This run uses the ASAP7 PDK with modified .lib files. The gates' delay, capacitance and power values were changed, so the results differ from those of the original ASAP7. The other PDK files (.lef, .gds, wire RC) are unchanged.

File: config.mk
export PLATFORM = asap7
export DESIGN_NAME = fetch_queue_unit
export DESIGN_NICKNAME = d
export VERILOG_FILES = /design/src/rtl/fetch_queue_unit.sv
export SDC_FILE = /design/constraint.sdc
export NUM_CORES = 1
export LEC_CHECK = 0
export BUFFER_PORTS_ARGS = -buffer_cell BUFx2_ASAP7_75t_R
export CAP_MARGIN = 0
export CORE_ASPECT_RATIO = 2
export CORE_MARGIN = 0.75
export CORE_UTILIZATION = 45
export CORNER = TC
export DETAILED_ROUTE_END_ITERATION = 7
export HOLD_SLACK_MARGIN = 10.0
export PLACE_DENSITY_LB_ADDON = 0.15
export SETUP_SLACK_MARGIN = 50.0
export SLEW_MARGIN = 10
export SYNTH_ARGS = -nofsm -noshare
export SYNTH_HDL_FRONTEND = slang
export SYNTH_SLANG_ARGS = --single-unit
export TC_NLDM_LIB_FILES = /design/modified/asap7sc7p5t_AO_RVT_TT_nldm_211120.lib /design/modified/asap7sc7p5t_INVBUF_RVT_TT_nldm_220122.lib /design/modified/asap7sc7p5t_OA_RVT_TT_nldm_211120.lib /design/modified/asap7sc7p5t_SIMPLE_RVT_TT_nldm_211120.lib /design/modified/asap7sc7p5t_SEQ_RVT_TT_nldm_220123.lib
File: constraint.sdc
# times in ps, capacitances in fF
create_clock -name i_clk -period 499 [get_ports i_clk]
set_input_delay 49.9 -clock i_clk [delete_from_list [all_inputs] [get_ports i_clk]]
set_output_delay 49.9 -clock i_clk [all_outputs]
set_load 1 [all_outputs]
File: src/rtl/fetch_queue_unit.sv
// rtl/fetch_queue_unit.sv - instruction fetch front end with request issue, response FIFO and redirect flush
//
// Owns the fetch PC, issues one request per cycle to a one-cycle-latency
// instruction memory while a FIFO slot is reserved for it, buffers the
// returned words with their PCs and hands them to decode via valid/ready.
// A redirect flushes buffered entries and discards the in-flight response.
//
// Optional feature macro: FETCH_PERF_EN (adds redirect/flush counters).
//
// Ports:
//   i_clk, i_rst            clock, synchronous active-high reset
//   o_imem_req, o_imem_addr fetch request and its byte address (= o_fetch_pc)
//   i_imem_valid, i_imem_rdata  memory response, one cycle after request
//   i_redirect_valid, i_redirect_pc  flush and reload fetch PC
//   o_inst_valid, i_inst_ready, o_inst, o_inst_pc  head of FIFO to decode
//   o_fetch_pc              next address to fetch
//   o_count                 occupied FIFO entries
//   o_perf_redirects, o_perf_flushed  (FETCH_PERF_EN only) saturating counters

module fetch_queue_unit #(
    parameter int              XLEN     = 32,
    parameter int              INST_W   = 32,
    parameter int              DEPTH    = 4,
    parameter logic [XLEN-1:0] RESET_PC = '0
) (
    input  logic                       i_clk,
    input  logic                       i_rst,
    output logic                       o_imem_req,
    output logic [XLEN-1:0]            o_imem_addr,
    input  logic                       i_imem_valid,
    input  logic [INST_W-1:0]          i_imem_rdata,
    input  logic                       i_redirect_valid,
    input  logic [XLEN-1:0]            i_redirect_pc,
    output logic                       o_inst_valid,
    input  logic                       i_inst_ready,
    output logic [INST_W-1:0]          o_inst,
    output logic [XLEN-1:0]            o_inst_pc,
    output logic [XLEN-1:0]            o_fetch_pc,
    output logic [$clog2(DEPTH):0]     o_count
`ifdef FETCH_PERF_EN
    ,
    output logic [15:0]                o_perf_redirects,
    output logic [15:0]                o_perf_flushed
`endif
);

    localparam int              AW       = $clog2(DEPTH);
    localparam logic [AW+1:0]   W_DEPTH  = (AW+2)'(DEPTH);
    localparam logic [XLEN-1:0] ALIGN_M  = ~(XLEN'(3));

    logic [XLEN-1:0]   r_fetch_pc;
    logic [XLEN-1:0]   r_req_addr;
    logic              r_inflight;
    logic              r_drop_next;
    logic [AW:0]       r_count;
    logic [AW-1:0]     r_head;
    logic [AW-1:0]     r_tail;
    logic [INST_W-1:0] r_mem_inst [DEPTH];
    logic [XLEN-1:0]   r_mem_pc   [DEPTH];

    logic [AW+1:0]     w_occ;
    logic              w_req;
    logic              w_inst_valid;
    logic              w_push;
    logic              w_pop;

    // Occupancy includes the slot reserved for the outstanding request, so a
    // response can always be written without checking for a full FIFO.
    assign w_occ        = {1'b0, r_count} + (AW+2)'(r_inflight);
    assign w_req        = !i_rst && !i_redirect_valid && (w_occ < W_DEPTH);
    assign w_inst_valid = (r_count != '0);
    assign w_push       = i_imem_valid && r_inflight && !r_drop_next;
    assign w_pop        = w_inst_valid && i_inst_ready;

    always_ff @(posedge i_clk) begin
        if (i_rst) begin
            r_fetch_pc  <= RESET_PC & ALIGN_M;
            r_req_addr  <= '0;
            r_inflight  <= 1'b0;
            r_drop_next <= 1'b0;
            r_count     <= '0;
            r_head      <= '0;
            r_tail      <= '0;
        end else if (i_redirect_valid) begin
            r_fetch_pc  <= i_redirect_pc & ALIGN_M;
            r_inflight  <= 1'b0;
            r_drop_next <= r_inflight;
            r_count     <= '0;
            r_head      <= '0;
            r_tail      <= '0;
        end else begin
            r_inflight  <= w_req;
            r_drop_next <= 1'b0;
            if (w_req) begin
                r_fetch_pc <= r_fetch_pc + XLEN'(4);
                r_req_addr <= r_fetch_pc;
            end
            if (w_push) begin
                r_tail <= r_tail + AW'(1);
            end
            if (w_pop) begin
                r_head <= r_head + AW'(1);
            end
            case ({w_push, w_pop})
                2'b10:   r_count <= r_count + (AW+1)'(1);
                2'b01:   r_count <= r_count - (AW+1)'(1);
                default: r_count <= r_count;
            endcase
        end
    end

    // Storage is not reset; reads are masked by the occupancy count.
    always_ff @(posedge i_clk) begin
        if (w_push && !i_rst && !i_redirect_valid) begin
            r_mem_inst[r_tail] <= i_imem_rdata;
            r_mem_pc[r_tail]   <= r_req_addr;
        end
    end

`ifdef FETCH_PERF_EN
    logic [15:0] r_perf_redirects;
    logic [15:0] r_perf_flushed;
    logic [16:0] w_flush_sum;

    assign w_flush_sum = {1'b0, r_perf_flushed} + 17'(w_occ);

    always_ff @(posedge i_clk) begin
        if (i_rst) begin
            r_perf_redirects <= '0;
            r_perf_flushed   <= '0;
        end else if (i_redirect_valid) begin
            if (r_perf_redirects != 16'hFFFF) begin
                r_perf_redirects <= r_perf_redirects + 16'd1;
            end
            r_perf_flushed <= w_flush_sum[16] ? 16'hFFFF : w_flush_sum[15:0];
        end
    end

    assign o_perf_redirects = r_perf_redirects;
    assign o_perf_flushed   = r_perf_flushed;
`endif

    assign o_imem_req   = w_req;
    assign o_imem_addr  = r_fetch_pc;
    assign o_fetch_pc   = r_fetch_pc;
    assign o_count      = r_count;
    assign o_inst_valid = w_inst_valid;
    assign o_inst       = w_inst_valid ? r_mem_inst[r_head] : '0;
    assign o_inst_pc    = w_inst_valid ? r_mem_pc[r_head]   : '0;

endmodule
File: asap7_excerpts/config.mk
# Excerpt of asap7/config.mk
# The design's config.mk overrides what is set with ?=.
export DONT_USE_CELLS          = *x1p*_ASAP7* *xp*_ASAP7*
export DONT_USE_CELLS          += SDF* ICG*
export PLACE_DENSITY ?= 0.60
export MIN_ROUTING_LAYER       ?= M2
export MIN_CLK_ROUTING_LAYER   ?= M4
export MAX_ROUTING_LAYER       ?= M7
File: asap7_excerpts/tech.lef
# Excerpt of asap7/lef/asap7_tech_1x_201209.lef
LAYER M2
  TYPE ROUTING ;
  DIRECTION HORIZONTAL ;
  WIDTH 0.018 ;
  PITCH 0.045 0.036 ;
END M2
LAYER M3
  TYPE ROUTING ;
  DIRECTION VERTICAL ;
  PITCH 0.036 ;
  WIDTH 0.018 ;
END M3
LAYER M4
  TYPE ROUTING ;
  DIRECTION HORIZONTAL ;
  PITCH 0.048 ;
  WIDTH 0.024 ;
END M4
LAYER M5
  TYPE ROUTING ;
  DIRECTION VERTICAL ;
  PITCH 0.048 ;
  WIDTH 0.024 ;
END M5
LAYER M6
  TYPE ROUTING ;
  DIRECTION HORIZONTAL ;
  PITCH 0.064 ;
  WIDTH 0.032 ;
END M6
LAYER M7
  TYPE ROUTING ;
  DIRECTION VERTICAL ;
  PITCH 0.064 ;
  WIDTH 0.032 ;
  TYPE ROUTING ;
  DIRECTION VERTICAL ;
END M7
# Excerpt of asap7/lef/asap7sc7p5t_28_R_1x_220121a.lef
SITE asap7sc7p5t
  CLASS CORE ;
  SIZE 0.054 BY 0.270 ;
END asap7sc7p5t
File: asap7_excerpts/setRC.tcl
# Excerpt of asap7/setRC.tcl
# Resistance in kohm and capacitance in fF, per um of wire. Final timing uses extracted values instead.
set_layer_rc -layer M2 -resistance 4.62311E-02 -capacitance 1.84542E-01
set_layer_rc -layer M3 -resistance 3.63251E-02 -capacitance 1.53955E-01
set_layer_rc -layer M4 -resistance 2.03083E-02 -capacitance 1.89434E-01
set_layer_rc -layer M5 -resistance 1.93005E-02 -capacitance 1.71593E-01
set_layer_rc -layer M6 -resistance 1.18619E-02 -capacitance 1.76146E-01
set_layer_rc -layer M7 -resistance 1.25311E-02 -capacitance 1.47030E-01
set_wire_rc -signal -resistance 3.23151E-02 -capacitance 1.73323E-01
set_wire_rc -clock -resistance 5.13971E-02 -capacitance 1.44549E-01
File: asap7_excerpts/modified/cells.lib
/* modified .lib: these are not the original PDK's values */
/* Excerpt of the modified library that the flow read. It holds, for a selection of cell families,
   the type with the most instances after synthesis. Some cells of the worst setup path after
   synthesis are included. Delay tables are given for some arcs of that path, cut to the rows and
   columns near its slews and loads. Further tables are examples, with their first few index points
   only. Units and nominal conditions, the same in each file, are given once. Everything else is
   left out. */
/* /design/modified/asap7sc7p5t_AO_RVT_TT_nldm_211120.lib (modified) */
library (asap7sc7p5t_AO_RVT_TT_nldm_211120) {
  delay_model : table_lookup;
  capacitive_load_unit (1,ff);
  leakage_power_unit : "1pW";
  time_unit : "1ps";
  voltage_unit : "1V";
  nom_voltage : 0.7;
  lu_table_template (delay_template_7x7_x1) {
    variable_1 : input_net_transition;
    variable_2 : total_output_net_capacitance;
  }
  cell (AO21x1_ASAP7_75t_R) {
    area : 0.08748;
    leakage_power () {
      value : 148.026;
    }
    pin (Y) {
      direction : output;
      function : "(A1 * A2) + (B)";
      timing () {
        related_pin : "A1";
        timing_sense : positive_unate;
        timing_type : combinational;
        cell_rise (delay_template_7x7_x1) {
          index_1 ("5, 10, 20");
          index_2 ("0.72, 1.44");
          values ( \
            "16.3236, 19.5276", \
            "17.4083, 20.6107", \
            "19.4007, 22.6064" \
          );
        }
      }
    }
    pin (A1) {
      direction : input;
      capacitance : 0.556025;
    }
    pin (A2) {
      direction : input;
      capacitance : 0.57002;
    }
    pin (B) {
      direction : input;
      capacitance : 0.570737;
    }
  }
}
/* /design/modified/asap7sc7p5t_INVBUF_RVT_TT_nldm_220122.lib (modified) */
library (asap7sc7p5t_INVBUF_RVT_TT_nldm_211120) {
  lu_table_template (delay_template_7x7_x1) {
    variable_1 : input_net_transition;
    variable_2 : total_output_net_capacitance;
  }
  cell (BUFx2_ASAP7_75t_R) {
    area : 0.0729;
    leakage_power () {
      value : 219.646;
    }
    pin (Y) {
      direction : output;
      function : "A";
    }
    pin (A) {
      direction : input;
      capacitance : 0.59305;
    }
  }
  cell (BUFx6f_ASAP7_75t_R) {
    area : 0.1458;
    pin (Y) {
      direction : output;
      function : "A";
      timing () {
        related_pin : "A";
        timing_sense : positive_unate;
        timing_type : combinational;
        cell_fall (delay_template_7x7_x1) {
          index_1 ("10, 20, 40, 80");
          index_2 ("5.76, 11.52, 23.04");
          values ( \
            "33.0941, 39.348, 50.5057", \
            "38.975, 45.2295, 56.3607", \
            "49.1398, 55.6117, 66.8341", \
            "63.2681, 70.01, 81.5231" \
          );
        }
      }
    }
    pin (A) {
      direction : input;
      capacitance : 1.33519;
    }
  }
  cell (INVx1_ASAP7_75t_R) {
    area : 0.04374;
    leakage_power () {
      value : 60.879;
    }
    pin (Y) {
      direction : output;
      function : "!A";
      timing () {
        related_pin : "A";
        timing_sense : negative_unate;
        timing_type : combinational;
        cell_rise (delay_template_7x7_x1) {
          index_1 ("5, 10, 20");
          index_2 ("0.72, 1.44, 2.88");
          values ( \
            "8.91022, 12.6952, 20.0924", \
            "11.2222, 14.9845, 22.3336", \
            "14.9552, 19.6965, 27.3023" \
          );
        }
      }
    }
    pin (A) {
      direction : input;
      capacitance : 0.588932;
    }
  }
}
/* /design/modified/asap7sc7p5t_OA_RVT_TT_nldm_211120.lib (modified) */
library (asap7sc7p5t_OA_RVT_TT_nldm_211120) {
  lu_table_template (delay_template_7x7_x1) {
    variable_1 : input_net_transition;
    variable_2 : total_output_net_capacitance;
  }
  power_lut_template (power_template_7x7_x1) {
    variable_1 : input_transition_time;
    variable_2 : total_output_net_capacitance;
  }
  cell (OA21x2_ASAP7_75t_R) {
    area : 0.10206;
    leakage_power () {
      value : 391.208;
    }
    pin (Y) {
      direction : output;
      function : "(A1 * B) + (A2 * B)";
      timing () {
        related_pin : "A2";
        timing_sense : positive_unate;
        timing_type : combinational;
        cell_rise (delay_template_7x7_x1) {
          index_1 ("40, 80, 160");
          index_2 ("1.44, 2.88, 5.76");
          values ( \
            "52.6922, 59.1939, 70.2676", \
            "64.9129, 71.4641, 82.6269", \
            "81.3071, 88.2227, 99.6011" \
          );
        }
      }
      internal_power () {
        related_pin : "B";
        when : "(!A1 * A2)";
        rise_power (power_template_7x7_x1) {
          index_1 ("5, 10, 20");
          index_2 ("1.44, 2.88, 5.76");
          values ( \
            "0.127008, 0.133145, 0.139372", \
            "0.1243, 0.130253, 0.136639", \
            "0.12124, 0.123996, 0.130932" \
          );
        }
      }
    }
    pin (A1) {
      direction : input;
      capacitance : 0.560231;
    }
    pin (A2) {
      direction : input;
      capacitance : 0.59074;
    }
    pin (B) {
      direction : input;
      capacitance : 0.578381;
    }
  }
}
/* /design/modified/asap7sc7p5t_SIMPLE_RVT_TT_nldm_211120.lib (modified) */
library (asap7sc7p5t_SIMPLE_RVT_TT_nldm_211120) {
  lu_table_template (delay_template_7x7_x1) {
    variable_1 : input_net_transition;
    variable_2 : total_output_net_capacitance;
  }
  power_lut_template (power_template_7x7_x1) {
    variable_1 : input_transition_time;
    variable_2 : total_output_net_capacitance;
  }
  cell (AND2x2_ASAP7_75t_R) {
    area : 0.08748;
    leakage_power () {
      value : 205.207;
    }
    pin (Y) {
      direction : output;
      function : "(A * B)";
      timing () {
        related_pin : "A";
        timing_sense : positive_unate;
        timing_type : combinational;
        cell_rise (delay_template_7x7_x1) {
          index_1 ("5, 10");
          index_2 ("1.44, 2.88");
          values ( \
            "24.1346, 28.585", \
            "25.639, 30.076" \
          );
        }
      }
    }
    pin (A) {
      direction : input;
      capacitance : 0.589658;
    }
    pin (B) {
      direction : input;
      capacitance : 0.642113;
    }
  }
  cell (NAND2x1_ASAP7_75t_R) {
    area : 0.08748;
    leakage_power () {
      value : 176.997;
    }
    pin (Y) {
      direction : output;
      function : "(!A) + (!B)";
      timing () {
        related_pin : "A";
        timing_sense : negative_unate;
        timing_type : combinational;
        cell_rise (delay_template_7x7_x1) {
          index_1 ("5, 10, 20");
          index_2 ("0.72, 1.44");
          values ( \
            "17.0184, 21.8797", \
            "19.8317, 24.8526", \
            "25.8311, 30.7574" \
          );
        }
      }
      internal_power () {
        related_pin : "B";
        rise_power (power_template_7x7_x1) {
          index_1 ("5, 10");
          index_2 ("0.72, 1.44, 2.88");
          values ( \
            "0.205529, 0.213704, 0.220326", \
            "0.197443, 0.203849, 0.211258" \
          );
        }
      }
    }
    pin (A) {
      direction : input;
      capacitance : 0.910968;
    }
    pin (B) {
      direction : input;
      capacitance : 0.911105;
    }
  }
  cell (NOR2x1_ASAP7_75t_R) {
    area : 0.08748;
    leakage_power () {
      value : 150.996;
    }
    pin (Y) {
      direction : output;
      function : "(!A * !B)";
      timing () {
        related_pin : "A";
        timing_sense : negative_unate;
        timing_type : combinational;
        cell_rise (delay_template_7x7_x1) {
          index_1 ("5, 10, 20");
          index_2 ("0.72, 1.44, 2.88");
          values ( \
            "11.4902, 14.9637, 21.8065", \
            "13.3517, 16.8526, 23.731", \
            "16.3073, 20.2029, 27.1182" \
          );
        }
      }
    }
    pin (A) {
      direction : input;
      capacitance : 0.981333;
    }
    pin (B) {
      direction : input;
      capacitance : 0.996836;
    }
  }
  cell (OR4x1_ASAP7_75t_R) {
    area : 0.10206;
    leakage_power () {
      value : 96.8213;
    }
    pin (Y) {
      direction : output;
      function : "(A) + (B) + (C) + (D)";
    }
    pin (A) {
      direction : input;
      capacitance : 0.590213;
    }
    pin (B) {
      direction : input;
      capacitance : 0.546336;
    }
    pin (C) {
      direction : input;
      capacitance : 0.542299;
    }
    pin (D) {
      direction : input;
      capacitance : 0.56156;
    }
  }
  cell (OR5x1_ASAP7_75t_R) {
    area : 0.11664;
    pin (Y) {
      direction : output;
      function : "(A) + (B) + (C) + (D) + (E)";
      timing () {
        related_pin : "D";
        timing_sense : positive_unate;
        timing_type : combinational;
        cell_fall (delay_template_7x7_x1) {
          index_1 ("40, 80, 160");
          index_2 ("1.44, 2.88, 5.76");
          values ( \
            "98.4458, 111.219, 132.092", \
            "108.26, 121.329, 142.435", \
            "122.304, 135.808, 157.464" \
          );
        }
      }
    }
    pin (A) {
      direction : input;
      capacitance : 0.511494;
    }
    pin (B) {
      direction : input;
      capacitance : 0.46497;
    }
    pin (C) {
      direction : input;
      capacitance : 0.463326;
    }
    pin (D) {
      direction : input;
      capacitance : 0.46395;
    }
    pin (E) {
      direction : input;
      capacitance : 0.500885;
    }
  }
  cell (TIELOx1_ASAP7_75t_R) {
    area : 0.04374;
    leakage_power () {
      value : 3.69197;
    }
    pin (L) {
      direction : output;
      function : "0";
    }
  }
  cell (XNOR2x2_ASAP7_75t_R) {
    area : 0.16038;
    leakage_power () {
      value : 267.287;
    }
    pin (Y) {
      direction : output;
      function : "(A * B) + (!A * !B)";
      timing () {
        related_pin : "A";
        timing_sense : positive_unate;
        timing_type : combinational;
        when : "B";
        cell_rise (delay_template_7x7_x1) {
          index_1 ("5, 10");
          index_2 ("1.44, 2.88");
          values ( \
            "22.5675, 26.3761", \
            "23.7574, 27.5655" \
          );
        }
      }
    }
    pin (A) {
      direction : input;
      capacitance : 0.87539;
    }
    pin (B) {
      direction : input;
      capacitance : 0.846313;
    }
  }
}
/* /design/modified/asap7sc7p5t_SEQ_RVT_TT_nldm_220123.lib (modified) */
library (asap7sc7p5t_SEQ_RVT_TT_nldm_220123) {
  lu_table_template (delay_template_7x7) {
    variable_1 : input_net_transition;
    variable_2 : total_output_net_capacitance;
  }
  power_lut_template (passive_power_template_7x1) {
    variable_1 : input_transition_time;
  }
  cell (DFFHQNx1_ASAP7_75t_R) {
    area : 0.2916;
    leakage_power () {
      value : 358.39;
    }
    pin (QN) {
      direction : output;
      function : "IQN";
      timing () {
        related_pin : "CLK";
        timing_sense : non_unate;
        timing_type : rising_edge;
        cell_fall (delay_template_7x7) {
          index_1 ("5, 10, 20");
          index_2 ("0.72, 1.44, 2.88");
          values ( \
            "48.1203, 53.6668, 62.4816", \
            "49.9634, 55.5085, 64.3241", \
            "53.4311, 58.9778, 67.7916" \
          );
        }
      }
    }
    pin (CLK) {
      direction : input;
      capacitance : 0.436757;
      internal_power () {
        when : "(!D * !QN)";
        fall_power (passive_power_template_7x1) {
          index_1 ("5, 10, 20");
          values ( \
            "0.45907, 0.456324, 0.451605" \
          );
        }
      }
    }
    pin (D) {
      direction : input;
      capacitance : 0.514116;
    }
    ff (IQN,IQNN) {
      clocked_on : "CLK";
      next_state : "!D";
    }
  }
}
The following results are with the modified .lib, not the original.
======== Word level (Yosys, flattened, before mapping) ========
Memory sizes are Yosys's and may differ from the RTL's. A register that Yosys moved wholly into a read port is not among the register bits.
Index checks and enable logic that the tools add are counted.
storage, ports and cells
  RAM bits ................................ 256
  flip-flop bits (word level) ............. 73
  latch bits .............................. 0
  ROM bits ................................ 0
  logic and storage cells ................. 47
  memories ................................ 2
  output and inout port bits .............. 133
memories
  name        words  width  rd ports  clocked after Yosys merged registers in  write ports  line  RTL
  r_mem_inst  4      32     1         1                                        1            58    logic [INST_W-1:0] r_mem_inst [DEPTH];
  r_mem_pc    4      32     1         1                                        1            59    logic [XLEN-1:0] r_mem_pc [DEPTH];
cells by class
  multiply operators ...................... 0
  multiplexer cells ....................... 11
  add/subtract/negate cells ............... 6
  equality and inequality tests ........... 2
  reduce and logical (&&, ||, !) cells .... 16
  div/mod/pow operators ................... 0
  shift operators ......................... 0
  bitwise operators ....................... 1
  order comparisons ....................... 1
operators by type and width
  operator                                             count
  two-way mux 32 bit                                   4
  adder 32 x 3 -> 32 bit (second input constant)       1
  two-way mux 2 bit                                    4
  logical AND 1 bit                                    7
  case mux 3 bit (2 select lines)                      1
  adder 2 x 1 -> 2 bit (second input constant)         2
  adder 3 x 1 -> 4 bit                                 1
  < comparator 4 x 3 -> 1 bit (second input constant)  1
  nonzero test 2 bit                                   2
  OR reduction 2 bit                                   2
  adder 3 x 1 -> 3 bit (second input constant)         1
  logical NOT 1 bit                                    3
  nonzero test 3 bit                                   1
  subtractor 3 x 1 -> 3 bit (second input constant)    1
  == test 2 x 1 -> 1 bit (second input constant)       1
  == test 2 bit (second input constant)                1
  two-way mux 1 bit                                    2
  AND reduction 2 bit                                  1
  NOT 1 bit                                            1

======== Longest topological paths before layout ========
  depth in word-level cells ............... 6
  gate-level depth with buffers ........... 9
  mapped depth without buffers ............ 6

======== Worst setup path before layout ========
Ideal clock, no wire load.
  path type ............................... register to register
  start ................................... register r_fetch_pc[3], in the netlist o_fetch_pc[3]
  end ..................................... register r_fetch_pc[20], in the netlist o_fetch_pc[20]
  stages on the path, launching flop included .. 7
  data required time ...................... 476.8 ps
  arrival ................................. 477.8 ps
  path slack .............................. -1.0 ps
  cells stage by stage .................... DFFHQNx1 BUFx6f OR4x2 OR4x1 OR5x1 OAI22x1 OA21x2
between the ends
  word-level cells in the longest chain between the ends .. 3
ends and longest elaborated chain
  what                      line  RTL
  start: declaration        51    logic [XLEN-1:0] r_fetch_pc;
  start signal: assignment  77    r_fetch_pc <= RESET_PC & ALIGN_M;
  start signal: assignment  85    r_fetch_pc <= i_redirect_pc & ALIGN_M;
  start signal: assignment  95    r_fetch_pc <= r_fetch_pc + XLEN'(4);
  adder 32 x 3 -> 32 bit    95
  two-way mux 32 bit        94    if (w_req) begin
  two-way mux 32 bit        84    end else if (i_redirect_valid) begin
Every way passes these cells. The select of a mux whose other input is x is not followed.
A chain may end at the register's enable or synchronous reset.

======== Use of the excerpt's cells after synthesis ========
cells by type
  cell type                      count  total area (sq um)
  DFFHQNx1                       319    93.020
  NAND2x1                        218    19.071
  INVx1                          174    7.611
  BUFx2                          154    11.227
  OA21x2                         152    15.513
  AO21x1                         142    12.422
  AND2x2                         138    12.072
  NOR2x1                         82     7.173
  OR4x1                          14     1.429
  OR5x1                          10     1.166
  XNOR2x2                        8      1.283
  BUFx6f                         3      0.437
  TIELOx1                        1      0.044
  types not in the excerpt (23)  307    35.736
  total                          1722   218.204

======== Cell delays on the worst setup path before layout ========
Ideal clock, no wire load.
start of the path
  path type ............................... register to register
  launch clock arrival .................... 0.0 ps
arcs
  cell type  pins     edges       input slew (ps)  load (fF)  cell delay (ps)
  DFFHQNx1   CLK->QN  rise->fall  0.0              1.34       51.0
  BUFx6f     A->Y     fall->fall  25.5             5.80       41.8
  OR4x2      B->Y     fall->fall  19.4             5.01       99.2
  OR4x1      A->Y     fall->fall  53.1             3.36       98.7
  OR5x1      D->Y     fall->fall  57.0             1.65       104.5
  OAI22x1    B1->Y    fall->rise  41.2             0.59       33.9
  OA21x2     A2->Y    rise->rise  40.2             0.51       48.6
end of the path
  arrival ................................. 477.8 ps
  data required time ...................... 476.8 ps
  path slack .............................. -1.0 ps

The following results are with the modified .lib, not the original.
==> impl_metrics.ini <==
[outcome]
status = complete, but fails checks
violations = negative setup slack

[pwr]
switchingPower_w = 0.000404
power_leakage_nw = 481
pwr-share-seq_pct = 51.5
total_power_w = 0.00141
pwr-share-clk_pct = 30.5
power.density_nw_per_um2 = 5260
internal-power_w = 0.00101
max-vdd-ir-drop_v = 0.00445
p_sw_share_pct = 28.6
combPwrFrac_pct = 17.9

[yosys]
synth-compound-area-share_pct = 26.8
yosys_warnings = 1
synth.avg_cell_area_um2 = 0.127
synth_comb_area_leader = compound AO/OA/AOI/OAI gates
yosys_register_bits = 319
yosys-top-cells-area = DFFHQNx1 (43%), NAND2x1 (8.7%), OA211x2 (7.9%), OA21x2 (7.1%), AO21x1 (5.7%)
netlist_instances = 1722
synthArstFlopShare_pct = 0
yosysTopAreaCellShare_pct = 42.6
synth_fa_ha_area_share_pct = 0
synth_area_um2 = 218
synth_top_cell_by_area = DFFHQNx1
yosys.area_share.simple_pct = 20.9
synthFlopType = DFFHQNx1
synth_xor_area_share_pct = 0.742
ys_types = 36
synth-seq-area-share_pct = 42.6

[flow_run]
cap_viol_max_count = 0

[timing]
fin_skew_ps = 14.0
whs_ps = 16.3
layout_setup_ws_ps = -90.9
hold_viol = 0
slew_violations = 0
max_slew.worst_pin.slew_ps = 164
maxSlewHeadroom_pct = 48.7
finalSetupTns_ps = -5131
rsz0062_at_grt = true
fin_crit_sh_pct = 118
fmax_ghz = 1.70
min_period_ps = 590
setup_viol = 64

[layout]
drive_gt1_share_pct = 48.4
nets = 2169
n_fill_cell = 2554
multiInputGateArea_um2 = 107
area.growth.synth_to_final_pct = 23.1
regArea_um2 = 93.1
instances_no_fill = 2339
antenna_cells = 0

[critical_path]
required_ps = 449
worst-setup-path-type = flip-flop to primary output
worstPathMaxFanout = 8
worstReg2RegEnd = o_fetch_pc[25]
path_common_cell = BUFx12f
critPathLaunchType = flip-flop
rr_startpoint = o_fetch_pc[5]
worst_ep_arrival_time_ps = 540
endpoint = o_inst_pc[7]
max_stage_delay_ps = 94
reg2reg_depth = 6
reg2reg_slack_ps = 18
endpoint_kind = primary output
path_cells = BUFx12f, BUFx12f, NAND2x2, OA211x2, OA21x2, BUFx3
cp_slowest_cell = DFFHQNx3

[clocking]
cts_htree_levels = 1
cts.sinks = 319
clockBufferDepth = 3
cts_tree = built
clkTransAtPathRegs_ps = 32
cts_buffers = 15
clock_latency_ps = 158
cts_root_buf = BUFx8

[hold_path]
min_path_type = primary input to flip-flop

[placement]
gp_congestion = 0.548
io_buffers = 193
dp.cells = 2045
hpwl_um = 3010
pre_cts_ws_ps = 25.5

[global_routing]
grt_usage_pct = 11.0
grt_max_degree = 63
first_global_vias = 15522
grt_first_pass_wirelength_um = 7910
grt.overflow.total = 0

[drt]
drc_errors = 0
drt_iter0_drc = 253
vias = 16257
postRouteAntennaNets = 0
routed_wl_um = 5200
wl_per_cell_um = 2.22
vias_per_cell = 6.95
dr.pass1.iters = 3

[floorplan]
die_y_um = 32.6
ios = 202
row_count = 115
die_width_um = 17.1
core-area_um2 = 483
start_util_pct = 45.2
dieArea_um2 = 557
## cell usage after synthesis (15+ instances only)
master      n
INVx1     174
NOR2x1     82
AND2x2    138
NAND2x1   218
AOI21x1    73
AO32x1     17
DFFHQNx1  319
BUFx2     154
AND3x1     15
OA21x2    152
OA211x2   148
AO21x1    142
## power by group through the flow
stage                     Sequential (W)  Combinational (W)  Clock [W]
after global placement          0.000753           0.000207          0
after global routing            0.000732           0.000267   0.000457
final                           0.000728           0.000253   0.000431
after CTS                       0.000728           0.000247   0.000438
after floorplan                 0.000749           0.000173          0
after detailed placement        0.000754           0.000210          0
## metal layers
metal,routed length (um),vias up,GRT usage [%],share of wire [%]
M5,91,0,1.64,1.8
M6,0,0,0,0
M4,374,80,1.96,7.2
M2,1950,9000,24.1,37
M1,-,6442,-,-
M7,0,-,0,0
M3,2790,735,24.9,54
## final cells by class
cell class                 count  area share [%]
clock buffer                  21            1.99
clock inverter                 5           0.212
inverter                     175            2.90
multi-input combinational   1068            39.8
sequential                   319            34.7
tap                          230            2.50
tie                            6          0.0977
timing repair buffer         514            17.8
timing repair inverter         1          0.0217
## metrics by stage
step | utilization (%) | instance area [um^2]
2_1_floorplan | - | 219
3_3_place_gp | 48.5 | 234
3_5_place_dp | 48.5 | 234
4_1_cts | 54.8 | 265
5_1_grt | 55.6 | 269
6_report | 55.6 | 269
## layout by cell type, fill, tap and decap left out, drive strengths merged
| cell | n |
|---|---|
| AND2 | 139 |
| AND3 | 15 |
| AND4 | 6 |
| AND5 | 1 |
| AO21 | 142 |
| AO22 | 3 |
| AO221 | 2 |
| AO31 | 1 |
| AO32 | 17 |
| AOI21 | 73 |
| AOI211 | 5 |
| AOI22 | 3 |
| BUF | 535 |
| CKINVDC | 1 |
| DFFHQN | 319 |
| INV | 180 |
| NAND2 | 218 |
| NAND3 | 4 |
| NOR2 | 82 |
| NOR3 | 2 |
| OA21 | 152 |
| OA211 | 148 |
| OA31 | 1 |
| OAI21 | 1 |
| OAI22 | 1 |
| OR2 | 5 |
| OR3 | 12 |
| OR4 | 15 |
| OR5 | 10 |
| TIELO | 6 |
| XNOR2 | 9 |
| XOR2 | 1 |
## timing repair
action,4_1_cts,5_1_grt
resized for setup,95,47
hold endpoints to repair,173,0
setup buffers,23,13
setup endpoints to repair,82,110
cloned,19,6
pin swaps,55,42
hold buffers,207,0
## worst min-delay path by stage
stage	startpoint	end	slack [ps]	cells past startpoint
5_1_grt	i_redirect_pc[3]	o_fetch_pc[3]	11	5
2_1_floorplan	r_mem_pc[0][2]	r_mem_pc[0][2]	55	1
6_report	i_redirect_pc[24]	o_fetch_pc[24]	16	5
4_1_cts	i_redirect_pc[31]	o_fetch_pc[31]	11	5
3_5_place_dp	r_mem_pc[0][22]	r_mem_pc[0][22]	57	1
3_3_place_gp	r_mem_pc[1][7]	r_mem_pc[1][7]	56	1
## worst max-delay path, delay by kind of cell, from the launching register on
kind	cells	cell delay [ps]
buf+inv	3	139
simple gates	1	15
compound gates	2	120
flops	1	94
## cells by family after synthesis
| logic type | Yosys count |
|---|---|
| other | 1 |
| XOR/XNOR | 10 |
| AND/OR/NAND/NOR | 508 |
| AO/OA/AOI/OAI | 549 |
| buffers and inverters | 335 |
| flip-flops | 319 |
## sequential cells by signal, summed over array words and instances (netlist names), named ones only
register     count
o_count          3
o_fetch_pc      30
r_drop_next      1
r_head           2
r_inflight       1
r_mem_inst     128
r_mem_pc       120
r_req_addr      30
r_tail           2
No activity file was read; power rests on OpenSTA's default activity.
